### src/rtl/uart_tx_core_if.sv
// Host-side bundle for the UART transmitter: bit-rate enable, word, request,
// and the serial line plus end-of-frame pulse.
interface uart_tx_core_if #(
  parameter int unsigned WIDTH_WORD_TX = 8
);
  logic                     s_tick;
  logic [WIDTH_WORD_TX-1:0] din;
  logic                     tx_start;
  logic                     tx;
  logic                     tx_done_tick;

  // Host / baud generator side drives the request and tick, sees the line.
  modport master (
    output s_tick,
    output din,
    output tx_start,
    input  tx,
    input  tx_done_tick
  );

  // Transmitter side.
  modport slave (
    input  s_tick,
    input  din,
    input  tx_start,
    output tx,
    output tx_done_tick
  );
endinterface

### src/rtl/uart_tx_core.sv
// UART serializer: start bit, WIDTH_WORD_TX data bits LSB first, then a stop
// period of CANT_BIT_STOP oversampling ticks. s_tick runs at 16x baud.
module uart_tx_core #(
  parameter int unsigned WIDTH_WORD_TX = 8,
  parameter int unsigned CANT_BIT_STOP = 16
) (
  input  logic           i_clk,
  input  logic           reset,
  uart_tx_core_if.slave  bus
);

  typedef enum logic [1:0] {StIdle, StStart, StData, StStop} state_e;

  // Tick counter must reach both 15 (one bit) and CANT_BIT_STOP-1 (stop time).
  localparam int unsigned SW = (CANT_BIT_STOP > 16) ? $clog2(CANT_BIT_STOP) : 4;
  localparam int unsigned NW = (WIDTH_WORD_TX > 1) ? $clog2(WIDTH_WORD_TX) : 1;

  localparam logic [SW-1:0] BitLast  = SW'(15);
  localparam logic [SW-1:0] StopLast = SW'(CANT_BIT_STOP - 1);
  localparam logic [NW-1:0] NLast    = NW'(WIDTH_WORD_TX - 1);

  state_e                   state_q;
  logic [SW-1:0]            s_q;
  logic [NW-1:0]            n_q;
  logic [WIDTH_WORD_TX-1:0] b_q;
  logic                     tx_q;

  logic bit_end;
  logic stop_end;

  // Last tick of a 16-tick bit cell, and of the stop period.
  assign bit_end  = bus.s_tick && (s_q == BitLast);
  assign stop_end = bus.s_tick && (s_q == StopLast);

  // Frame sequencer; the line level is registered from the current state so
  // it lags the state by one clock.
  always_ff @(posedge i_clk) begin
    if (reset) begin
      state_q <= StIdle;
      s_q     <= '0;
      n_q     <= '0;
      b_q     <= '0;
      tx_q    <= 1'b1;
    end else begin
      case (state_q)
        StIdle: begin
          tx_q <= 1'b1;
          if (bus.tx_start) begin
            b_q     <= bus.din;
            s_q     <= '0;
            state_q <= StStart;
          end
        end
        StStart: begin
          tx_q <= 1'b0;
          if (bit_end) begin
            s_q     <= '0;
            n_q     <= '0;
            state_q <= StData;
          end else if (bus.s_tick) begin
            s_q <= s_q + 1'b1;
          end
        end
        StData: begin
          tx_q <= b_q[0];
          if (bit_end) begin
            s_q <= '0;
            b_q <= b_q >> 1;
            if (n_q == NLast) begin
              state_q <= StStop;
            end else begin
              n_q <= n_q + 1'b1;
            end
          end else if (bus.s_tick) begin
            s_q <= s_q + 1'b1;
          end
        end
        StStop: begin
          tx_q <= 1'b1;
          if (stop_end) begin
            state_q <= StIdle;
          end else if (bus.s_tick) begin
            s_q <= s_q + 1'b1;
          end
        end
        default: begin
          tx_q    <= 1'b1;
          state_q <= StIdle;
        end
      endcase
    end
  end

  assign bus.tx           = tx_q;
  // Done fires on the final stop tick, in the same clock the FSM leaves StStop.
  assign bus.tx_done_tick = (state_q == StStop) && stop_end;

endmodule

### src/flat_wrapper.sv
// flat-port wrapper written by rule: the top's interface ports become plain ports
module uart_tx_core_flat 
#(
  parameter int unsigned WIDTH_WORD_TX = 8,
  parameter int unsigned CANT_BIT_STOP = 16
)
  (i_clk, reset, bus_s_tick, bus_din, bus_tx_start, bus_tx, bus_tx_done_tick);
  uart_tx_core_if #(.WIDTH_WORD_TX(WIDTH_WORD_TX)) bus_i ();
  input  logic i_clk;
  input  logic reset;
  input wire logic [$bits(bus_i.s_tick)-1:0] bus_s_tick;
  input wire logic [$bits(bus_i.din)-1:0] bus_din;
  input wire logic [$bits(bus_i.tx_start)-1:0] bus_tx_start;
  output wire logic [$bits(bus_i.tx)-1:0] bus_tx;
  output wire logic [$bits(bus_i.tx_done_tick)-1:0] bus_tx_done_tick;
  assign bus_i.s_tick = bus_s_tick;
  assign bus_i.din = bus_din;
  assign bus_i.tx_start = bus_tx_start;
  assign bus_tx = bus_i.tx;
  assign bus_tx_done_tick = bus_i.tx_done_tick;
  uart_tx_core #(.WIDTH_WORD_TX(WIDTH_WORD_TX), .CANT_BIT_STOP(CANT_BIT_STOP)) u_core (.i_clk(i_clk), .reset(reset), .bus(bus_i));
endmodule
### config.mk
export PLATFORM = ihp-sg13g2
export DESIGN_NAME = uart_tx_core_flat
export DESIGN_NICKNAME = d
export VERILOG_FILES = /design/src/rtl/uart_tx_core_if.sv /design/src/rtl/uart_tx_core.sv /design/src/flat_wrapper.sv
export SDC_FILE = /design/constraint.sdc
export NUM_CORES = 1
export LEC_CHECK = 0
export BUFFER_PORTS_ARGS = -buffer_cell sg13g2_buf_2
export CELL_PAD_IN_SITES_DETAIL_PLACEMENT = 2
export CELL_PAD_IN_SITES_GLOBAL_PLACEMENT = 2
export CORE_AREA = 30 30 101 104
export DETAILED_ROUTE_END_ITERATION = 8
export DIE_AREA = 0 0 131 134
export HOLD_SLACK_MARGIN = 0.05
export PLACE_DENSITY_LB_ADDON = 0.08
export SETUP_SLACK_MARGIN = 0.2
export SLEW_MARGIN = 30
export SYNTH_ARGS = -nofsm -noshare
export SYNTH_HDL_FRONTEND = slang
export SYNTH_SLANG_ARGS = --single-unit
### constraint.sdc
create_clock -name i_clk -period 2.5 [get_ports i_clk]
set_input_delay 0.25 -clock i_clk [delete_from_list [all_inputs] [get_ports i_clk]]
set_output_delay 0.25 -clock i_clk [all_outputs]
set_load 0.01 [all_outputs]
==> results.toml, run 1 <==
[sta]
grt_setup_unrepaired = "false"
fin_ws_ps = 1211
holdWs_ps = 212.5
hold_viol_final = 0
worst_pin_slew_ps = 209.1
maxSlewHeadroom = 0.9166
min_period_ps = 1289
tns_ps = 0
finClkSkew_ps = 2.339
setup_viol = 0
finalCritPeriodShare = 0.5157
fmaxAchievable_ghz = 0.7757
drv_fanout = 0
drv_slew = 0

[floorplanning]
row_count = 19
dieArea_um2 = 17550
ios = 14
initial_core_util = 0.3892
fp.dieW_um = 131
core_um2 = 5068
dieHeight_um = 134
taps = 0

[clock_tree]
clk_pin_slew_ps = 40
cts_max_path_buffers = 2
htreeDepth = 2
cts_tree = "done"
numClockSinks = 18
clk_latency_ps = 190
cts-buffers-inserted = 5
postCtsResizedCells = 0
postCtsSetupRepairBufs = 0
holdBufCountCts = 0
root_buffer = "buf_4"

[synth]
synth.top_cell.area_share = 0.4471
synth-compound-area-share = 0.1830
synth_comb_area_leader = "simple AND/OR/NAND/NOR gates"
ys_types = 30
synth.ff_latch_count = 18
yosys_warnings = 1
synthSimpleGateAreaFrac = 0.2438
synth.top_cells.by_area = "dfrbpq_1, a21oi_1, a221oi_1"
syn_area_um2 = 1972
muxShareOfSynthArea = 0.01012
synth_cells = 126
ys_seq_area_frac = 0.4471
synthXorXnorAreaFrac = 0
avgSynthCellArea_um2 = 15.65
yosysTopAreaCell = "dfrbpq_1"

[worst_setup_path]
r2r_start = "u_core.state_q[1]"
crit_path_end_kind = "output port"
r2r_end = "u_core.b_q[5]"
worstPathRequired_ps = 2250
cp_max_fo = 8
critical_path_class = "reg2out"
crit_start = "u_core.state_q[1]"
r2r_slack_ps = 1210
critPathLaunchType = "flop"
ff2ff_path_depth = 6
arrival_ps = 1040

[route]
first_iter_violations = 37
wl_mm = 4.205
antenna_left = 0
vias_per_cell = 5.902
dr.pass1.iters = 4
routedWlPerCell_um = 25.80
vias = 962
drc_errors = 0

[grt]
first_global_vias = 1087
gr-total-overflow = 0
grt_antenna_before_repair = 0
grtUsageTotal = 0.03542
grt_max_degree = 9
grt_pass1_wl_mm = 6.919

[finish]
area_growth_pct = 11.78
final_cells = 163
mostFrequentLayoutCells = "nor2_1, dfrbpq_1, tiehi, a21oi_1"
antenna_cells = 0
drive_gt1_frac = 0.1534
finalNetCount = 175

[placement]
io_buffers = 13
dp_hpwl_mm = 3.399
place_inst = 156
gp_congestion = 0.4851
place_ws_ps = 1164

[power]
p_total_uw = 592.7
p_leak_nw = 179.8
p_per_area_nw_per_um2 = 268.8
worst_ir_drop_vdd_v = 0.002353

[hold_path]
hold_depth = 2
hold_path.class = "in2reg"
min_from = "reset"
min_to = "u_core.n_q[2]"

[run_status]
status = "complete, no violations"

[job]
maxCapViolCount = 0
## Yosys cell counts
master,n
nand3b_1,1
nor3_1,1
and2_2,1
tiehi,1
nand2_1,5
nand2_2,1
a22oi_1,2
nor4_1,3
inv_1,11
buf_2,2
buf_4,1
nor2_1,18
nand4_1,1
and3_2,1
mux2_2,1
nor2b_2,1
buf_8,5
and2_1,3
a21oi_1,16
or2_1,2
and4_1,1
a21o_1,1
a221oi_1,9
and3_1,4
dfrbpq_1,18
a21o_2,1
o21ai_1,4
nand3_1,5
inv_4,1
nor2b_1,5
## power breakdown
group	switching, mW	internal, mW
logic	0.0277	0.0174
registers	0.00356	0.401
clock network	0.0666	0.0758
total	0.0979	0.495
## metal layers
metal / wire length, um / vias to the layer above / GRT usage
Metal3: 1886 / 6 / 0.05435
Metal4: 27 / 0 / 0
Metal5: 0 / - / 0
Metal2: 2291 / 444 / 0.09213
Metal1: - / 512 / -
## layout make-up
type	instances	area (um2)
clock buffer	5	72.58
inverter	12	70.76
timing repair buffer	21	176.0
sequential	18	881.8
fill	362	2863
clock inverter	2	10.89
tie	18	130.6
multi-input combinational	87	861.8
## through the flow
stage | utilization | instance area, um2
after detailed placement | 0.4185 | 2121
final | 0.4350 | 2205
after CTS | 0.4350 | 2205
after global placement | 0.4185 | 2121
after global routing | 0.4350 | 2205
after floorplan | - | 2096
## registers in the layout, summed over array words and instances (netlist names)
register,flops
u_core.s_q,4
u_core.state_q,2
u_core.n_q,3
u_core.bus.tx,1
u_core.b_q,8
## worst max path at each step
stage,to,slack (ps),cells after the start
after floorplan,u_core.b_q[0],1490,6
after global placement,u_core.b_q[4],1240,6
after detailed placement,u_core.b_q[5],1160,6
after CTS,bus_tx_done_tick,1200,5
after global routing,u_core.b_q[5],1110,7
final,bus_tx_done_tick,1210,5
## kinds of logic after synthesis
family / Yosys count
other: 1
AOI/OAI and AO/OA: 33
and+or+nand+nor: 53
muxes: 1
buffers and inverters: 20
DFF: 18
## critical path: stages (launching register included)
cell and delay [ps]:
dfrbpq_1 200, buf_1 150, and3_2 180, and2_2 140, and2_1 100, buf_2 80
Note: power is estimated with default switching activity, not from simulation.
==> run 2: changes to the inputs <==
--- a/config.mk
+++ b/config.mk
@@ -5,12 +5,13 @@
 export SDC_FILE = /design/constraint.sdc
 export NUM_CORES = 1
 export LEC_CHECK = 0
+export ABC_AREA = 1
 export BUFFER_PORTS_ARGS = -buffer_cell sg13g2_buf_2
 export CELL_PAD_IN_SITES_DETAIL_PLACEMENT = 2
 export CELL_PAD_IN_SITES_GLOBAL_PLACEMENT = 2
-export CORE_AREA = 30 30 101 104
+export CORE_AREA = 30 30 105 108
 export DETAILED_ROUTE_END_ITERATION = 8
-export DIE_AREA = 0 0 131 134
+export DIE_AREA = 0 0 135 138
 export HOLD_SLACK_MARGIN = 0.05
 export PLACE_DENSITY_LB_ADDON = 0.08
 export SETUP_SLACK_MARGIN = 0.2
==> constraint.sdc (replaced) <==
create_clock -name i_clk -period 1.34 [get_ports i_clk]
set_input_delay 0.134 -clock i_clk [delete_from_list [all_inputs] [get_ports i_clk]]
set_output_delay 0.134 -clock i_clk [all_outputs]
set_load 0.01 [all_outputs]
==> run 2 against run 1 <==
  * Global-route usage is 0.61 points lower
  * Clock-buffer cell count stayed put
  * Cell area is 3.8% higher
  * Die area is 6.1% higher
  * Synthesized cell count is 11% higher
  * Area after synthesis hardly changed
  * Core utilization is 2.8 points lower
  * Sequential power is 130% higher
  * Sequential cell count stayed put
  * Combinational power grew to 13 times the previous value
  * Cell count is 11% higher
==> results.toml, run 2 <==
[finish]
area_growth_pct = 16.11
final_common_cell = "nand2_1"
finalNetCount = 193
largest_reg_flops = 8
multi_input_area_um2 = 927.2
final_cells = 181
mostFrequentLayoutCells = "nand2_1, tiehi, a21oi_1, buf_2, dfrbpq_1"
final-seq-area_um2 = 885.4
antenna_cells = 0
top_register = "u_core.b_q"
nFillCells = 416
largestRegisters = "u_core.b_q (8), u_core.s_q (4), u_core.n_q (3)"
fin_area_um2 = 2288
drive_gt1_frac = 0.2431

[clock_tree]
cts_max_path_buffers = 2
root_buffer = "buf_4"
cts_tree = "done"
htreeDepth = 2
clk_pin_slew_ps = 40
clk_latency_ps = 190
cts-buffers-inserted = 5
numClockSinks = 18

[floorplanning]
fp.dieW_um = 135
ios = 14
dieHeight_um = 138
row_count = 20
initial_core_util = 0.3503
dieArea_um2 = 18630
taps = 0
core_um2 = 5625

[sta]
worst_pin_slew_ps = 154.0
hold_viol_final = 0
tns_ps = 0
min_period_ps = 1026
fmaxAchievable_ghz = 0.9745
finalCritPeriodShare = 0.7658
holdWs_ps = 127.2
drv_fanout = 0
grt_setup_unrepaired = "false"
maxSlewHeadroom = 0.9386
setup_viol = 0
drv_slew = 0
finClkSkew_ps = 5.760

[worst_setup_path]
arrival_ps = 1100
critPathLaunchType = "flop"
ff2ff_path_depth = 9
worstPathRequired_ps = 1410
r2r_end = "u_core.b_q[3]"
cp_max_fo = 8
r2r_slack_ps = 310
critical_path_class = "reg2reg"
crit_path_end_kind = "flop"
r2r_start = "u_core.state_q[1]"

[hold_path]
hold_path.class = "in2reg"
min_to = "u_core.b_q[7]"
hold_depth = 2
min_from = "reset"

[synth]
yosys_warnings = 1
synth_cells = 140
synth.ff_latch_count = 18
synth-main-ff-cell = "dfrbpq_1"
synth.top_cell.area_share = 0.4475
ys_types = 20
ys_seq_area_frac = 0.4475
synth_most_common_cell = "nand2_1"
avgSynthCellArea_um2 = 14.07
syn_area_um2 = 1970
yosysTopAreaCell = "dfrbpq_1"
synth.top_cells.by_area = "dfrbpq_1, nand2_1, a21oi_1"
synthTopCellsByCount = "nand2_1, dfrbpq_1, a21oi_1, nor2_1, nor2b_1"

[power]
worst_ir_drop_vdd_v = 0.005430
p_per_area_nw_per_um2 = 794.8
p_total_mw = 1.819
p_leak_nw = 208.0

[placement]
dp_hpwl_mm = 3.001
dpl-instance-area_um2 = 2157
io_buffers = 13
place_inst = 170
gp_congestion = 0.4687

[grt]
grt_pass1_wl_mm = 6.127
grt_max_degree = 9
grt_antenna_before_repair = 0
grtUsageTotal = 0.02929
gr-total-overflow = 0
first_global_vias = 1026

[run_status]
status = "complete, no violations"

[route]
wl_mm = 3.764
vias_per_cell = 5.017
first_iter_violations = 48
dr.pass1.iters = 4
drc_errors = 0
antenna_left = 0
routedWlPerCell_um = 20.80
vias = 908

[job]
maxCapViolCount = 0
## run 2: changes by cell type after synthesis, moves of 7 or more
cell and delta:
a221oi_1 -9, nand2_1 +22, nor2b_1 +8, nand2_2 +7, nor2_2 +8
## run 2: metal layers
layer / global-route usage / wire length (um)
Metal2: 0.07177 / 2227
Metal3: 0.04759 / 1526
Metal4: 0 / 10
Metal5: 0 / 0
## run 2: stage by stage
stage / util / setup WS (ps)
after floorplan: - / 454.9
after global placement: 0.3835 / 116.5
after detailed placement: 0.3835 / 113.3
after CTS: 0.4016 / 224.6
after global routing: 0.4068 / 212.8
final: 0.4068 / 313.8
## run 2: final cells by class
class	count	share of cell area
Multi-Input combinational cell	105	0.4052
Sequential cell	18	0.3870
Timing Repair Buffer	21	0.08247
Tie cell	18	0.05710
Clock buffer	5	0.03172
Inverter	12	0.03172
Clock inverter	2	0.004758
## run 2: worst max path at each step
| stage | from | to | slack (ps) |
|---|---|---|---|
| floorplan | u_core.s_q[0] | u_core.b_q[4] | 450 |
| global placement | u_core.state_q[1] | u_core.b_q[2] | 120 |
| detailed placement | u_core.state_q[1] | u_core.b_q[2] | 110 |
| CTS | u_core.s_q[0] | u_core.b_q[2] | 220 |
| global route | u_core.state_q[1] | u_core.b_q[2] | 210 |
| finish | u_core.state_q[1] | u_core.b_q[3] | 310 |
## run 2: cells by family after synthesis
family	count (synthesis)	synth area share
simple gates	84	0.3692
compound gates	20	0.09208
flops	18	0.4475
buf+inv	16	0.08011
xor+xnor	1	0.007366
other cells	1	0.003683
## run 2: report_power, final
group          switching (mW)  internal [mW]
registers              0.0600          0.886
clock network           0.138          0.142
logic                   0.354          0.238
total                   0.552           1.27
## run 2: timing repair
item	4_1_cts	5_1_grt
setup buffers	2	2
gates cloned	0	0
setup endpoints to repair	5	7
pin swaps	1	1
hold buffers	0	0
gates resized for setup	2	5
## run 2: worst max-delay path, cell delays in order (launching register included)
cell,delay [ps]
dfrbpq_2,220
inv_4,40
nor2_2,100
buf_2,140
buf_2,130
nor2b_1,50
a21oi_1,80
nand2_1,70
nand2_1,40
nor2_2,30
==> run 3: changes to the inputs <==
==> constraint.sdc (replaced) <==
create_clock -name i_clk -period 1 [get_ports i_clk]
set_input_delay 0.1 -clock i_clk [delete_from_list [all_inputs] [get_ports i_clk]]
set_output_delay 0.1 -clock i_clk [all_outputs]
set_load 0.01 [all_outputs]
==> run 3 against run 2 <==
  * The flow now finishes with violations (negative setup slack)
  * Cell area grew 29%
  * Fmax shrank 8.1%
  * Wire length grew 72%
  * Non-clock buffer count grew 50
  * Core utilization grew 12 points
  * Die area is the same
  * Clock-buffer cell count grew 1
  * Sequential share of layout area shrank 8.4 points
  * Largest power group is now combinational cells
==> results.toml, run 3 (synthesis gave the netlist of run 2 again) <==
[run_status]
violations = "negative setup slack"
status = "finished, violations left"

[floorplanning]
fp.dieW_um = 135
initial_core_util = 0.3503
dieHeight_um = 138
core_um2 = 5625
ios = 14
row_count = 20
taps = 0
dieArea_um2 = 18630

[sta]
min_period_ps = 1116
holdWs_ps = 113.9
grt_setup_unrepaired = "true"
drv_slew = 0
setup_viol = 16
worst_pin_slew_ps = 206.0
maxSlewHeadroom = 0.9179
hold_viol_final = 0
drv_fanout = 0
finClkSkew_ps = 5.738
fin_ws_ps = -116.4
fmaxAchievable_ghz = 0.8957
finalCritPeriodShare = 1.116

[route]
wl_mm = 6.474
dr.pass1.iters = 4
vias = 1264
routedWlPerCell_um = 27.91
drc_errors = 0
vias_per_cell = 5.448
first_iter_violations = 36
antenna_left = 0

[finish]
largest_reg_flops = 8
fin_area_um2 = 2945
final_common_cell = "buf_1"
antenna_cells = 0
top_register = "u_core.b_q"
mostFrequentLayoutCells = "buf_1, buf_2, nand2_2, tiehi"
final_cells = 232
drive_gt1_frac = 0.4526
area_growth_pct = 49.45
largestRegisters = "u_core.b_q (8), u_core.s_q (4), u_core.n_q (3)"
finalNetCount = 243
nFillCells = 396

[worst_setup_path]
critPathLaunchType = "flop"
cp_max_fo = 4
crit_path_end_kind = "flop"
critical_path_class = "reg2reg"
arrival_ps = 1200
worstPathRequired_ps = 1080

[power]
p_per_area_nw_per_um2 = 1104
p_int_mw = 2.122
swShare = 0.3475
worst_ir_drop_vdd_v = 0.009955
p_clk_frac = 0.124
p_sw_mw = 1.130
combPwrFrac = 0.479
pwr-share-seq = 0.397
p_leak_nw = 178.3

[placement]
dp_hpwl_mm = 3.321
gp_congestion = 0.4850
io_buffers = 13
dpl-instance-area_um2 = 2230
place_inst = 177

[grt]
grtUsageTotal = 0.04011
grt_pass1_wl_mm = 8.308
gr-total-overflow = 0
grt_antenna_before_repair = 0
first_global_vias = 1271
grt_max_degree = 9

[clock_tree]
clk_latency_ps = 190
cts_max_path_buffers = 2
cts-buffers-inserted = 5
root_buffer = "buf_4"
htreeDepth = 2
numClockSinks = 18
cts_tree = "done"
clk_pin_slew_ps = 50

[job]
maxCapViolCount = 0

[hold_path]
hold_path.class = "in2reg"
run 3: changes by cell type in the layout (fill, tap and decap cells not counted), sizes merged:
| cell | delta |
|---|---|
| buf | +51 |
run 3: worst max-delay path: stages (launching register included):
cell      delay (ps)
dfrbpq_2         210
inv_4             30
nor3_2           120
buf_2            110
buf_2             90
nand2_2           60
nand2_2           80
buf_1            100
nand3_1          100
nand2_1           60
nor2b_1           30
run 3: path summary, 6_finish.rpt:
path | from | endpoint | slack, ps | depth (start not counted)
worst max register to register | u_core.s_q[1] | u_core.state_q[0] | -120 | 10
worst min register to register | u_core.b_q[1] | u_core.b_q[1] | 320 | 2
worst max-delay path | u_core.s_q[1] | u_core.state_q[0] | -120 | 10
worst min-delay path | bus_din[7] | u_core.b_q[7] | 110 | 3
run 3: stage by stage:
step | power (mW) | utilization | setup slack, ps | setup TNS [ps]
CTS | 2.957 | 0.4987 | -17.44 | -17.44
global placement | 2.087 | 0.3965 | 34.28 | 0
finish | 3.252 | 0.5235 | -116.4 | -726.4
floorplan | 1.946 | - | 141.8 | 0
detailed placement | 2.127 | 0.3965 | -0.7118 | -1.334
global route | 3.393 | 0.5235 | -159.3 | -1825
run 3: routing by layer:
layer,routed length [um],track usage
Metal5,0,0
Metal3,2434,0.05742
Metal4,85,0
Metal2,3953,0.1079
run 3: final cells by class:
cell class | count | area, um2 | share of cell area
tie cells | 18 | 130.6 | 0.04436
flip-flops and latches | 18 | 890.9 | 0.3025
clock buffers | 6 | 79.83 | 0.02711
repair buffers | 71 | 678.6 | 0.2304
inverters | 12 | 79.83 | 0.02711
multi-input cells | 105 | 1074 | 0.3648
clock inverters | 2 | 10.89 | 0.003697
run 3: repair_timing:
| action | CTS | global route |
|---|---|---|
| pin swaps | 13 | 12 |
| setup buffers | 35 | 12 |
| gates resized for setup | 44 | 15 |
| endpoints found under the hold margin | 0 | 0 |
| hold buffers | 0 | 0 |
| setup endpoints to repair | 18 | 19 |
run 3: power by group through the flow:
stage / Clock, mW / Combinational, mW / Sequential (mW)
4_1_cts: 0.397 / 1.28 / 1.28
6_report: 0.403 / 1.56 / 1.29
2_1_floorplan: 0 / 0.680 / 1.27
3_5_place_dp: 0 / 0.834 / 1.29
5_1_grt: 0.434 / 1.66 / 1.30
3_3_place_gp: 0 / 0.799 / 1.29
